`src/rtl/id_ex_stage.sv`:
```
// ID/EX pipeline register: latches decoded operands/control, applies EX/MEM and
// MEM/WB forwarding on the latched source indices, and drives the ALU inputs.
module id_ex_stage #(
  parameter int unsigned DATA_W = 32,
  parameter int unsigned REG_AW = 5
) (
  input  logic              clk,
  input  logic              rst,
  input  logic              in_valid,
  output logic              in_ready,
  input  logic [DATA_W-1:0] id_rs_data,
  input  logic [DATA_W-1:0] id_rt_data,
  input  logic [DATA_W-1:0] id_imm,
  input  logic [REG_AW-1:0] id_rs,
  input  logic [REG_AW-1:0] id_rt,
  input  logic [REG_AW-1:0] id_rd,
  input  logic [2:0]        id_alu_ctrl,
  input  logic              id_alu_src,
  input  logic              id_reg_write,
  input  logic              id_branch,
  input  logic              ex_ready,
  input  logic              flush,
  input  logic              exmem_reg_write,
  input  logic [REG_AW-1:0] exmem_rd,
  input  logic [DATA_W-1:0] exmem_result,
  input  logic              memwb_reg_write,
  input  logic [REG_AW-1:0] memwb_rd,
  input  logic [DATA_W-1:0] memwb_result,
  output logic              ex_valid,
  output logic [DATA_W-1:0] in_alu_1,
  output logic [DATA_W-1:0] in_alu_2,
  output logic [2:0]        alu_ctrl,
  output logic [DATA_W-1:0] ex_rt_fwd,
  output logic [REG_AW-1:0] ex_rd,
  output logic              ex_reg_write,
  output logic              ex_branch,
  output logic              ex_illegal
);

  logic              r_valid;
  logic [DATA_W-1:0] r_rs_data;
  logic [DATA_W-1:0] r_rt_data;
  logic [DATA_W-1:0] r_imm;
  logic [REG_AW-1:0] r_rs;
  logic [REG_AW-1:0] r_rt;
  logic [REG_AW-1:0] r_rd;
  logic [2:0]        r_alu_ctrl;
  logic              r_alu_src;
  logic              r_reg_write;
  logic              r_branch;

  logic              w_accept;
  logic              w_illegal;
  logic [DATA_W-1:0] w_fwd_rs;
  logic [DATA_W-1:0] w_fwd_rt;

  // in_ready deliberately ignores flush: decode sees the same back-pressure either way
  assign in_ready = !r_valid || ex_ready;
  assign w_accept = in_valid && in_ready;

  // Pipeline slot update: flush beats accept, accept loads, drain empties, stall holds
  always_ff @(posedge clk or posedge rst) begin
    if (rst) begin
      r_valid     <= 1'b0;
      r_rs_data   <= '0;
      r_rt_data   <= '0;
      r_imm       <= '0;
      r_rs        <= '0;
      r_rt        <= '0;
      r_rd        <= '0;
      r_alu_ctrl  <= '0;
      r_alu_src   <= 1'b0;
      r_reg_write <= 1'b0;
      r_branch    <= 1'b0;
    end else if (flush) begin
      r_valid <= 1'b0;
    end else if (w_accept) begin
      r_valid     <= 1'b1;
      r_rs_data   <= id_rs_data;
      r_rt_data   <= id_rt_data;
      r_imm       <= id_imm;
      r_rs        <= id_rs;
      r_rt        <= id_rt;
      r_rd        <= id_rd;
      r_alu_ctrl  <= id_alu_ctrl;
      r_alu_src   <= id_alu_src;
      r_reg_write <= id_reg_write;
      r_branch    <= id_branch;
    end else if (ex_ready) begin
      r_valid <= 1'b0;
    end
  end

  // Operand forwarding on the latched indices; EX/MEM is newer so it wins, r0 never forwards
  always_comb begin
    w_fwd_rs = r_rs_data;
    if (exmem_reg_write && (exmem_rd == r_rs) && (r_rs != '0)) begin
      w_fwd_rs = exmem_result;
    end else if (memwb_reg_write && (memwb_rd == r_rs) && (r_rs != '0)) begin
      w_fwd_rs = memwb_result;
    end
    w_fwd_rt = r_rt_data;
    if (exmem_reg_write && (exmem_rd == r_rt) && (r_rt != '0)) begin
      w_fwd_rt = exmem_result;
    end else if (memwb_reg_write && (memwb_rd == r_rt) && (r_rt != '0)) begin
      w_fwd_rt = memwb_result;
    end
  end

  assign w_illegal = r_valid && (r_alu_ctrl[2:1] == 2'b11);

  // Outputs are zeroed while the slot is empty so a bubble looks like a no-op
  always_comb begin
    ex_valid     = r_valid;
    ex_rd        = r_rd;
    ex_illegal   = w_illegal;
    in_alu_1     = '0;
    in_alu_2     = '0;
    alu_ctrl     = '0;
    ex_rt_fwd    = '0;
    ex_reg_write = 1'b0;
    ex_branch    = 1'b0;
    if (r_valid) begin
      in_alu_1     = w_fwd_rs;
      in_alu_2     = r_alu_src ? r_imm : w_fwd_rt;
      alu_ctrl     = r_alu_ctrl;
      ex_rt_fwd    = w_fwd_rt;
      ex_reg_write = r_reg_write && !w_illegal;
      ex_branch    = r_branch;
    end
  end

endmodule

```
`config.mk`:
```
export PLATFORM = ihp-sg13g2
export DESIGN_NAME = id_ex_stage
export DESIGN_NICKNAME = d
export VERILOG_FILES = /design/src/rtl/id_ex_stage.sv
export SDC_FILE = /design/constraint.sdc
export NUM_CORES = 1
export LEC_CHECK = 0
export BUFFER_PORTS_ARGS = -buffer_cell sg13g2_buf_2
export CAP_MARGIN = 10
export CORE_MARGIN = 25
export CORE_UTILIZATION = 52
export DETAILED_ROUTE_END_ITERATION = 16
export PLACE_DENSITY_LB_ADDON = 0.12
export REMOVE_ABC_BUFFERS = 1
export SLEW_MARGIN = 15
export SYNTH_ARGS = -nofsm -noshare
export SYNTH_HDL_FRONTEND = slang
export SYNTH_SLANG_ARGS = --single-unit
```
`constraint.sdc`:
```
create_clock -name clk -period 3.5 [get_ports clk]
set_input_delay 0.7 -clock clk [delete_from_list [all_inputs] [get_ports clk]]
set_output_delay 0.7 -clock clk [all_outputs]
set_load 0.02 [all_outputs]
```
==> results by group, run 1 <==
Layout
  – Most frequent cells in the layout: buf_2 (311), mux2_1 (135), o21ai_1 (130)
  – Non-filler cells, final: 1,261
  – Final Cell Area: 0.01831 sq mm
  – Final nets: 1,451
  – Commonest non-fill, non-tap cell in the layout: buf_2
  – Synth-to-Final Area Change: 32.78%
  – Share of layout cells above drive strength 1: 28.95%
  – Final-layout fill cell count: 1,250
  – N_diodes: 0

Floorplanning
  – Chip height: 212.8 microns
  – # IOs: 307
  – DIE WIDTH: 212.8 microns
  – CORE AREA: 0.02576 sq mm
  – Initial Util: 53.54%
  – # rows: 42
  – Area of the die: 0.04530 sq mm
  – Tap cells: 0

Worst setup path
  – Worst Path Class, Setup: input port to output pin
  – Max incr delay on CP: 0.38 ns
  – Critical Path AT: 2.32 ns
  – Most repeated library cell on the critical path: buf_2
  – Startpoint Class: input port
  – Critical Path Source: memwb_rd[3]
  – CP max stage cell: a221oi_1
  – Kind of end point of the critical path: output pin
  – Worst-path cell chain: buf_2 > or2_1 > a221oi_1 > and2_1 > buf_1 > mux2_1 > a21o_1 > buf_2
  – Reg2Reg Launch Point: ex_valid$_DFFE_PP0P_
  – CP required: 2.80 ns
  – Cell family with most CP delay: compound AO/OA/AOI/OAI gates
  – Max FO, Critical Path: 8
  – Buffers plus inverters on the worst setup path: 3

Global routing
  – Vias in the first global route: 7,775
  – First-pass GRT wire length: 57,480 microns
  – Largest net degree at the start of global routing: 17
  – Total GRT Usage: 11.38%
  – GRT overflow: 0
  – Antenna violations before repair: 0

Synthesis
  – Seq/Total Area, Yosys: 41.92%
  – Synth warn: 1
  – Synth cell types: 28
  – Share of the synthesized area in the top cell type: 41.92%
  – Yosys reg bits: 118
  – Yosys top cell by area: dfrbpq_1
  – Synth Cell Area: 0.01379 sq mm
  – Area contributors post-synth: dfrbpq_1 (42%), mux2_1 (18%), o21ai_1 (8.6%)
  – Syn avg cell area: 16.26 sq um
  – Syn Inst Count: 848

Outcome
  – Failing checks: max-fanout violations
  – Status: finished with violations

Timing
  – # setup viols final: 0
  – Hold slack: 0.2999 ns
  – Slew @ Worst Pin: 0.4393 ns
  – Min Tclk post-route: 3.020 ns
  – Final hold violation count: 0
  – Max Fclk: 331.1 MHz
  – RSZ-0062 raised after global routing: no
  – Final period util: 86.29%
  – Max-fanout violation count: 1
  – Setup Skew: 0.003869 ns
  – Normalized max-slew margin: 82.48%
  – Max Slew Vio Count: 0
  – Setup TNS: 0 ns

Placement
  – Detail Placement HPWL: 32,910 microns
  – Placed cell area: 0.01675 sq mm
  – Port-buffer cells: 306
  – Placed Cells incl. Taps: 1,202
  – Placer Congestion: 0.6074

Hold path
  – Worst Hold Class: flop to flop
  – Hold Crit Start: r_rs_data[17]$_DFFE_PP0P_

Power and ir drop
  – PD cells: 264.7 mW/mm^2
  – Overall Power: 4.846 mW
  – Worst vdd ir: 0.007408 V
  – Pleak: 603.1 nW

Clock tree
  – Root buffer cell: buf_8
  – Cts repair resizes: 0
  – CTS H-Tree Depth: 5
  – Clock buffer depth: 3
  – Clk sinks: 118
  – Setup bufs post-CTS: 0
  – Worst-skew pair later-pin latency: 0.36 ns
  – CTS tree: built
  – Num CTS Buffers: 49
  – Clk pin slew, worst setup/hold paths: 0.02 ns
  – Hold buffer count at CTS: 0

Drt
  – DRT Pass-1 Iters: 4
  – Routed WL per cell: 31.48 microns
  – Wirelength, routed: 39,690 microns
  – DR iter-0 viols: 471
  – Vias: 7,471
  – DR vias/cell: 5.925
  – ANT nets after route: 0
  – Remaining DRCs: 0

Job
  – Max-cap violation count: 0
logic make-up after synthesis:
| kind of cell | after synthesis | share of synthesized area (%) |
|---|---|---|
| compound gates | 272 | 19.09 |
| simple gates | 156 | 11.05 |
| buf+inv | 148 | 8.171 |
| mux | 135 | 17.76 |
| flops | 118 | 41.92 |
| xor+xnor | 19 | 2.000 |
final cells by class:
class	instances	area [sq um]	area share (%)
sequential	118	5781	31.57
clock buffer	49	1504	8.215
clock inverter	10	54.43	0.2973
multi-input combinational	582	6882	37.59
timing repair buffer	432	3707	20.25
inverter	70	381.0	2.081
Yosys cell counts, drive strengths merged:
cell type,number
a21o,44
a21oi,97
a221oi,1
and2,7
and3,12
and4,1
buf,78
dfrbpq,118
inv,70
mux2,135
nand2,57
nand2b,2
nand3,32
nand3b,32
nand4,3
nor2,1
nor3,2
nor4,6
o21ai,130
or2,1
xnor2,3
xor2,16
where the power goes:
| group | internal [mW] | switching, mW | total [mW] |
|---|---|---|---|
| sequential | 2.08 | 0.0912 | 2.17 |
| clock | 1.36 | 0.529 | 1.89 |
| combinational | 0.393 | 0.396 | 0.789 |
| total | 3.83 | 1.02 | 4.85 |
metrics by stage:
stage	setup slack (ns)	utilization [%]
2_1_floorplan	-0.7617	-
3_3_place_gp	0.5044	65.03
3_5_place_dp	0.4845	65.03
4_1_cts	0.4844	71.08
5_1_grt	0.3557	71.08
6_report	0.4797	71.08
worst min-delay path: stages, from the launching register on:
cell and delay [ns]:
dfrbpq_1 0.16, inv_1 0.04, o21ai_1 0.06
path summary, 6_finish.rpt:
check | to | slack (ns) | cells after the start
min in group asynchronous | r_imm[24]$_DFFE_PP0P_ | 0.81 | 3
worst min-delay path | r_rs_data[17]$_DFFE_PP0P_ | 0.30 | 2
worst max-delay path | in_alu_2[24] | 0.48 | 8
max in group asynchronous | r_rs_data[26]$_DFFE_PP0P_ | 1.93 | 6
worst max register to register | r_imm[4]$_DFFE_PP0P_ | 1.82 | 6
worst min register to register | r_rs_data[17]$_DFFE_PP0P_ | 0.30 | 2
routing by layer:
metal	vias to the layer above	share of wire, %	wire length (microns)	GRT usage, %
Metal3	148	46	18190	18.73
Metal2	3448	51	20420	27.44
Metal5	-	0	0	0
Metal4	0	2.7	1083	0.2617
Metal1	3875	-	-	-
flip-flops by register name, summed over array words and instances, names as in the netlist, 3 cells and up:
signal and cells:
ex_rd 5, r_alu_ctrl 3, r_imm 32, r_rs 5
r_rs_data 32, r_rt 5, r_rt_data 32
(Power assumes the default switching activity.)
==> run 2: changes to the inputs <==
- CORE_MARGIN: 25 -> 20
- CORE_UTILIZATION: 52 -> 40
- TNS_END_PERCENT: unset -> 5
==> results by group, run 2 (same netlist as run 1, synthesis figures left out) <==
Outcome
  – Status: finished with violations
  – Failing checks: max-fanout violations

Drt
  – Vias: 7,451 (-0.27%)
  – DRT Pass-1 Iters: 4 (unchanged)
  – Remaining DRCs: 0 (unchanged)
  – Wirelength, routed: 40,080 microns (+0.98%)
  – DR iter-0 viols: 333 (-29%)
  – ANT nets after route: 0 (unchanged)
  – Routed WL per cell: 31.56 microns (+0.27%)
  – DR vias/cell: 5.867 (-0.97%)

Placement
  – Port-buffer cells: 306 (unchanged)
  – Placed Cells incl. Taps: 1,211 (+0.75%)
  – Placer Congestion: 0.5924 (-2.5%)
  – Detail Placement HPWL: 33,320 microns (+1.2%)

Layout
  – Final-layout fill cell count: 1,961 (+57%)
  – Most frequent cells in the layout: buf_2 (308), mux2_1 (135), o21ai_1 (130), buf_1 (130), dfrbpq_1 (118)
  – N_diodes: 0 (unchanged)
  – Final nets: 1,460 (+0.62%)
  – Commonest non-fill, non-tap cell in the layout: buf_2
  – Share of layout cells above drive strength 1: 28.66% (-0.28 points)
  – Synth-to-Final Area Change: 33.38%
  – Biggest regs: r_imm (32), r_rs_data (32), r_rt_data (32)
  – Non-filler cells, final: 1,270 (+0.71%)

Worst setup path
  – Worst Path Class, Setup: input port to output pin
  – Startpoint Class: input port
  – Max FO, Critical Path: 7 (-1)
  – CP required: 2.80 ns (about the same)
  – Critical Path AT: 2.23 ns (-0.09 ns)
  – Kind of end point of the critical path: output pin

Floorplanning
  – # rows: 48 (+14%)
  – Initial Util: 41.02% (-13 points)
  – CORE AREA: 0.03362 sq mm (+31%)
  – DIE WIDTH: 225.7 microns (+6.0%)
  – Chip height: 225.7 microns (+6.0%)
  – Area of the die: 0.05093 sq mm (+12%)
  – Tap cells: 0 (unchanged)
  – # IOs: 307 (unchanged)

Timing
  – RSZ-0062 raised after global routing: no
  – Setup TNS: 0 ns (unchanged)
  – # setup viols final: 0 (unchanged)
  – Normalized max-slew margin: 83.64% (+1.2 points)
  – Min Tclk post-route: 2.933 ns (-0.08769 ns)
  – Setup Skew: 0.002916 ns (-0.0009536 ns)
  – Max-fanout violation count: 1 (unchanged)
  – Max Fclk: 341.0 MHz (+3.0%)
  – Slew @ Worst Pin: 0.4102 ns (-0.02907 ns)
  – Max Slew Vio Count: 0 (unchanged)
  – Final period util: 83.79% (-2.5 points)
  – Final hold violation count: 0 (unchanged)

Clock tree
  – Clk sinks: 118 (unchanged)
  – CTS H-Tree Depth: 5 (unchanged)
  – Clk pin slew, worst setup/hold paths: 0.02 ns (about the same)
  – Worst-skew pair later-pin latency: 0.37 ns (about the same)
  – Num CTS Buffers: 49 (unchanged)
  – Clock buffer depth: 3 (unchanged)
  – Cts repair resizes: 0 (unchanged)
  – Root buffer cell: buf_8
  – Hold buffer count at CTS: 0 (unchanged)
  – CTS tree: built
  – Setup bufs post-CTS: 0 (unchanged)

Global routing
  – GR Util Metal4: 0.1463% (-0.12 points)
  – First-pass GRT wire length: 58,520 microns (+1.8%)
  – Total GRT Usage: 10.24% (-1.1 points)
  – Largest net degree at the start of global routing: 17 (unchanged)
  – Routing usage on Metal3: 17.51% (-1.2 points)
  – Grt peak-use layer: Metal2
  – GRT overflow: 0 (unchanged)
  – Antenna violations before repair: 0 (unchanged)
  – Metal2 Resource Use GR: 23.98% (-3.5 points)
  – Vias in the first global route: 7,934 (+2.0%)

Power and ir drop
  – Overall Power: 4.867 mW (+0.42%)
  – Worst vdd ir: 0.004234 V (-43%)
  – Pleak: 1068 nW (+77%)
  – PD cells: 264.6 mW/mm^2 (about the same)

Job
  – Max-cap violation count: 0 (unchanged)

Hold path
  – Worst Hold Class: flop to flop
-- run 2: cell count changes in the layout (fill, tap and decap cells not counted), sizes merged --
cell  change
buf       +9
-- run 2: power breakdown --
group | total [mW] | switching, mW | internal, mW
registers | 2.16 | 0.0865 | 2.08
clock network | 1.91 | 0.546 | 1.36
logic | 0.797 | 0.401 | 0.395
total | 4.87 | 1.03 | 3.83
-- run 2: worst paths after layout --
check | start | end | slack, ns | cells after the start
hold / removal | r_rs_data[14]$_DFFE_PP0P_ | r_rs_data[14]$_DFFE_PP0P_ | 0.30 | 2
hold reg to reg | r_rs_data[14]$_DFFE_PP0P_ | r_rs_data[14]$_DFFE_PP0P_ | 0.30 | 2
min in group asynchronous | rst | r_imm[28]$_DFFE_PP0P_ | 0.69 | 2
setup / recovery | exmem_rd[4] | in_alu_2[27] | 0.57 | 9
setup reg to reg | ex_valid$_DFFE_PP0P_ | r_imm[26]$_DFFE_PP0P_ | 1.55 | 8
max in group asynchronous | rst | r_imm[6]$_DFFE_PP0P_ | 1.96 | 5
-- run 2: worst max-delay path: stages --
cell,delay [ns]
buf_2,0.07
xor2_1,0.10
nor4_1,0.24
nand4_1,0.42
buf_4,0.19
buf_1,0.15
o21ai_1,0.15
a21o_1,0.10
buf_2,0.10
-- run 2: cell type report --
type,count,area (sq um),area share (%)
multi-input cells,582,6882,37.42
flip-flops and latches,118,5781,31.43
repair buffers,441,3790,20.61
clock buffers,49,1504,8.178
inverters,70,381.0,2.072
clock inverters,10,54.43,0.2959
-- run 2: routing by layer --
metal	share of wire [%]	wire, microns
Metal5	0	0
Metal2	50	19860
Metal3	48	19210
Metal4	2.5	1017
-- run 2: stage by stage --
stage	utilization [%]	cell area, sq um	setup slack [ns]	hold WS, ns
detailed placement	50.08	16830	0.5684	0.2950
global placement	50.08	16830	0.5483	0.2901
global route	54.71	18390	0.4189	0.3130
CTS	54.71	18390	0.5621	0.3024
finish	54.71	18390	0.5674	0.2970
floorplan	-	13040	-0.7617	0.2789
==> run 3: changes to the inputs <==
- clock period: 3.5 -> 2.85 ns (I/O delays scaled with it)
==> results by group, run 3 (same netlist as run 1, synthesis figures left out) <==
Outcome
  – Status: finished with violations
  – Failing checks: max-fanout violations

Worst setup path
  – Worst Path Class, Setup: input port to output pin
  – Kind of end point of the critical path: output pin
  – Startpoint Class: input port
  – CP required: 2.28 ns (-0.52 ns)
  – Max FO, Critical Path: 8 (+1)
  – Critical Path AT: 2.03 ns (-0.20 ns)

Clock tree
  – Root buffer cell: buf_8
  – CTS tree: built
  – Clk sinks: 118 (unchanged)
  – Setup bufs post-CTS: 0 (unchanged)
  – CTS H-Tree Depth: 5 (unchanged)
  – Clock buffer depth: 3 (unchanged)
  – Worst-skew pair later-pin latency: 0.36 ns (about the same)
  – Num CTS Buffers: 49 (unchanged)
  – Clk pin slew, worst setup/hold paths: 0.02 ns (about the same)
  – Hold buffer count at CTS: 0 (unchanged)
  – Cts repair resizes: 0 (unchanged)

Timing
  – Setup TNS: 0 ns (unchanged)
  – Final period util: 91.38%
  – Max Fclk: 384.0 MHz
  – Normalized max-slew margin: 88.08% (+4.4 points)
  – Max Slew Vio Count: 0 (unchanged)
  – # setup viols final: 0 (unchanged)
  – Hold slack: 0.2983 ns (+0.001272 ns)
  – Min Tclk post-route: 2.604 ns
  – RSZ-0062 raised after global routing: no
  – Final hold violation count: 0 (unchanged)
  – Setup Skew: 0.005172 ns (+0.002257 ns)
  – Max-fanout violation count: 1 (unchanged)
  – Slew @ Worst Pin: 0.2989 ns (-0.1114 ns)

Hold path
  – Worst Hold Class: flop to flop

Placement
  – Detail Placement HPWL: 33,200 microns (-0.35%)
  – Placed Cells incl. Taps: 1,224 (+1.1%)
  – Placed cell area: 0.01699 sq mm (+0.94%)
  – Placer Congestion: 0.5911 (-0.22%)
  – Port-buffer cells: 306 (unchanged)

Floorplanning
  – Tap cells: 0 (unchanged)
  – Area of the die: 0.05093 sq mm (unchanged)
  – CORE AREA: 0.03362 sq mm (unchanged)
  – DIE WIDTH: 225.7 microns (unchanged)
  – # rows: 48 (unchanged)
  – # IOs: 307 (unchanged)
  – Chip height: 225.7 microns (unchanged)
  – Initial Util: 41.02% (unchanged)

Drt
  – DRT Pass-1 Iters: 5 (+1)
  – Wirelength, routed: 40,070 microns (about the same)
  – Routed WL per cell: 31.23 microns (-1.0%)
  – Vias: 7,560 (+1.5%)
  – ANT nets after route: 0 (unchanged)
  – DR iter-0 viols: 470 (+41%)
  – Remaining DRCs: 0 (unchanged)
  – DR vias/cell: 5.892 (+0.43%)

Layout
  – Reg area: 0.005781 sq mm (unchanged)
  – Multi-input gate area in the final layout: 0.006882 sq mm (unchanged)
  – Most frequent cells in the layout: buf_2 (318), mux2_1 (135), o21ai_1 (130)
  – Final nets: 1,473 (+0.89%)
  – Final Cell Area: 0.01855 sq mm (+0.86%)
  – Share of layout cells above drive strength 1: 29.54% (+0.88 points)
  – Final-layout fill cell count: 1,930 (-1.6%)
  – N_diodes: 0 (unchanged)
  – Biggest regs: r_imm (32), r_rs_data (32), r_rt_data (32)
  – Non-filler cells, final: 1,283 (+1.0%)
  – Commonest non-fill, non-tap cell in the layout: buf_2
  – Synth-to-Final Area Change: 34.53%

Global routing
  – Antenna violations before repair: 0 (unchanged)
  – GRT overflow: 0 (unchanged)
  – First-pass GRT wire length: 59,170 microns (+1.1%)
  – Largest net degree at the start of global routing: 17 (unchanged)
  – Vias in the first global route: 8,164 (+2.9%)
  – Total GRT Usage: 10.29% (+0.055 points)

Job
  – Max-cap violation count: 0 (unchanged)

Power and ir drop
  – Pleak: 1066 nW (-0.23%)
  – Worst vdd ir: 0.003895 V (-8.0%)
  – PD cells: 322.3 mW/mm^2 (+22%)
[run 3: layer usage]
layer	routed length [microns]	share of wire, %	up-vias	global-route usage [%]
Metal1	-	-	3911	-
Metal2	19640	49	3486	24.25
Metal3	19120	48	163	17.41
Metal4	1312	3.3	0	0.2496
Metal5	0	0	-	0
[run 3: path summary, 6_finish.rpt]
path | startpoint | endpoint | slack [ns] | cells past startpoint
min in group asynchronous | rst | r_rs_data[27]$_DFFE_PP0P_ | 0.60 | 2
worst max register to register | ex_valid$_DFFE_PP0P_ | r_imm[21]$_DFFE_PP0P_ | 1.11 | 7
max in group asynchronous | rst | ex_rd[1]$_DFFE_PP0P_ | 1.59 | 5
worst max-delay path | exmem_rd[0] | in_alu_2[13] | 0.25 | 9
worst min register to register | r_rs_data[14]$_DFFE_PP0P_ | r_rs_data[14]$_DFFE_PP0P_ | 0.30 | 2
worst min-delay path | r_rs_data[14]$_DFFE_PP0P_ | r_rs_data[14]$_DFFE_PP0P_ | 0.30 | 2
[run 3: critical path, stage by stage]
cell and delay [ns]:
buf_2 0.07, xor2_1 0.10, nor4_1 0.24, nand4_1 0.34, buf_2 0.22, buf_1 0.17
o21ai_1 0.13, a21o_1 0.10, buf_2 0.11
[run 3: power breakdown]
| group | switching [mW] | total (mW) | internal [mW] |
|---|---|---|---|
| Clock | 0.662 | 2.33 | 1.67 |
| Sequential | 0.108 | 2.66 | 2.55 |
| Combinational | 0.494 | 0.986 | 0.492 |
[run 3: area by class of cell]
cell class / count / share of cell area, %
clock buffers: 49 / 8.108
clock inverters: 10 / 0.2934
inverters: 70 / 2.054
multi-input cells: 582 / 37.10
flip-flops and latches: 118 / 31.16
repair buffers: 454 / 21.28
[run 3: metrics by stage]
stage                     util (%)  power (mW)  worst slack, ns
after global routing         55.18       6.200          0.03249
final                        55.18       5.978           0.2457
after global placement       50.55       3.653           0.2722
after detailed placement     50.55       3.655           0.2437
after floorplan                  -       3.304           -1.164
after CTS                    55.18       6.002           0.2336
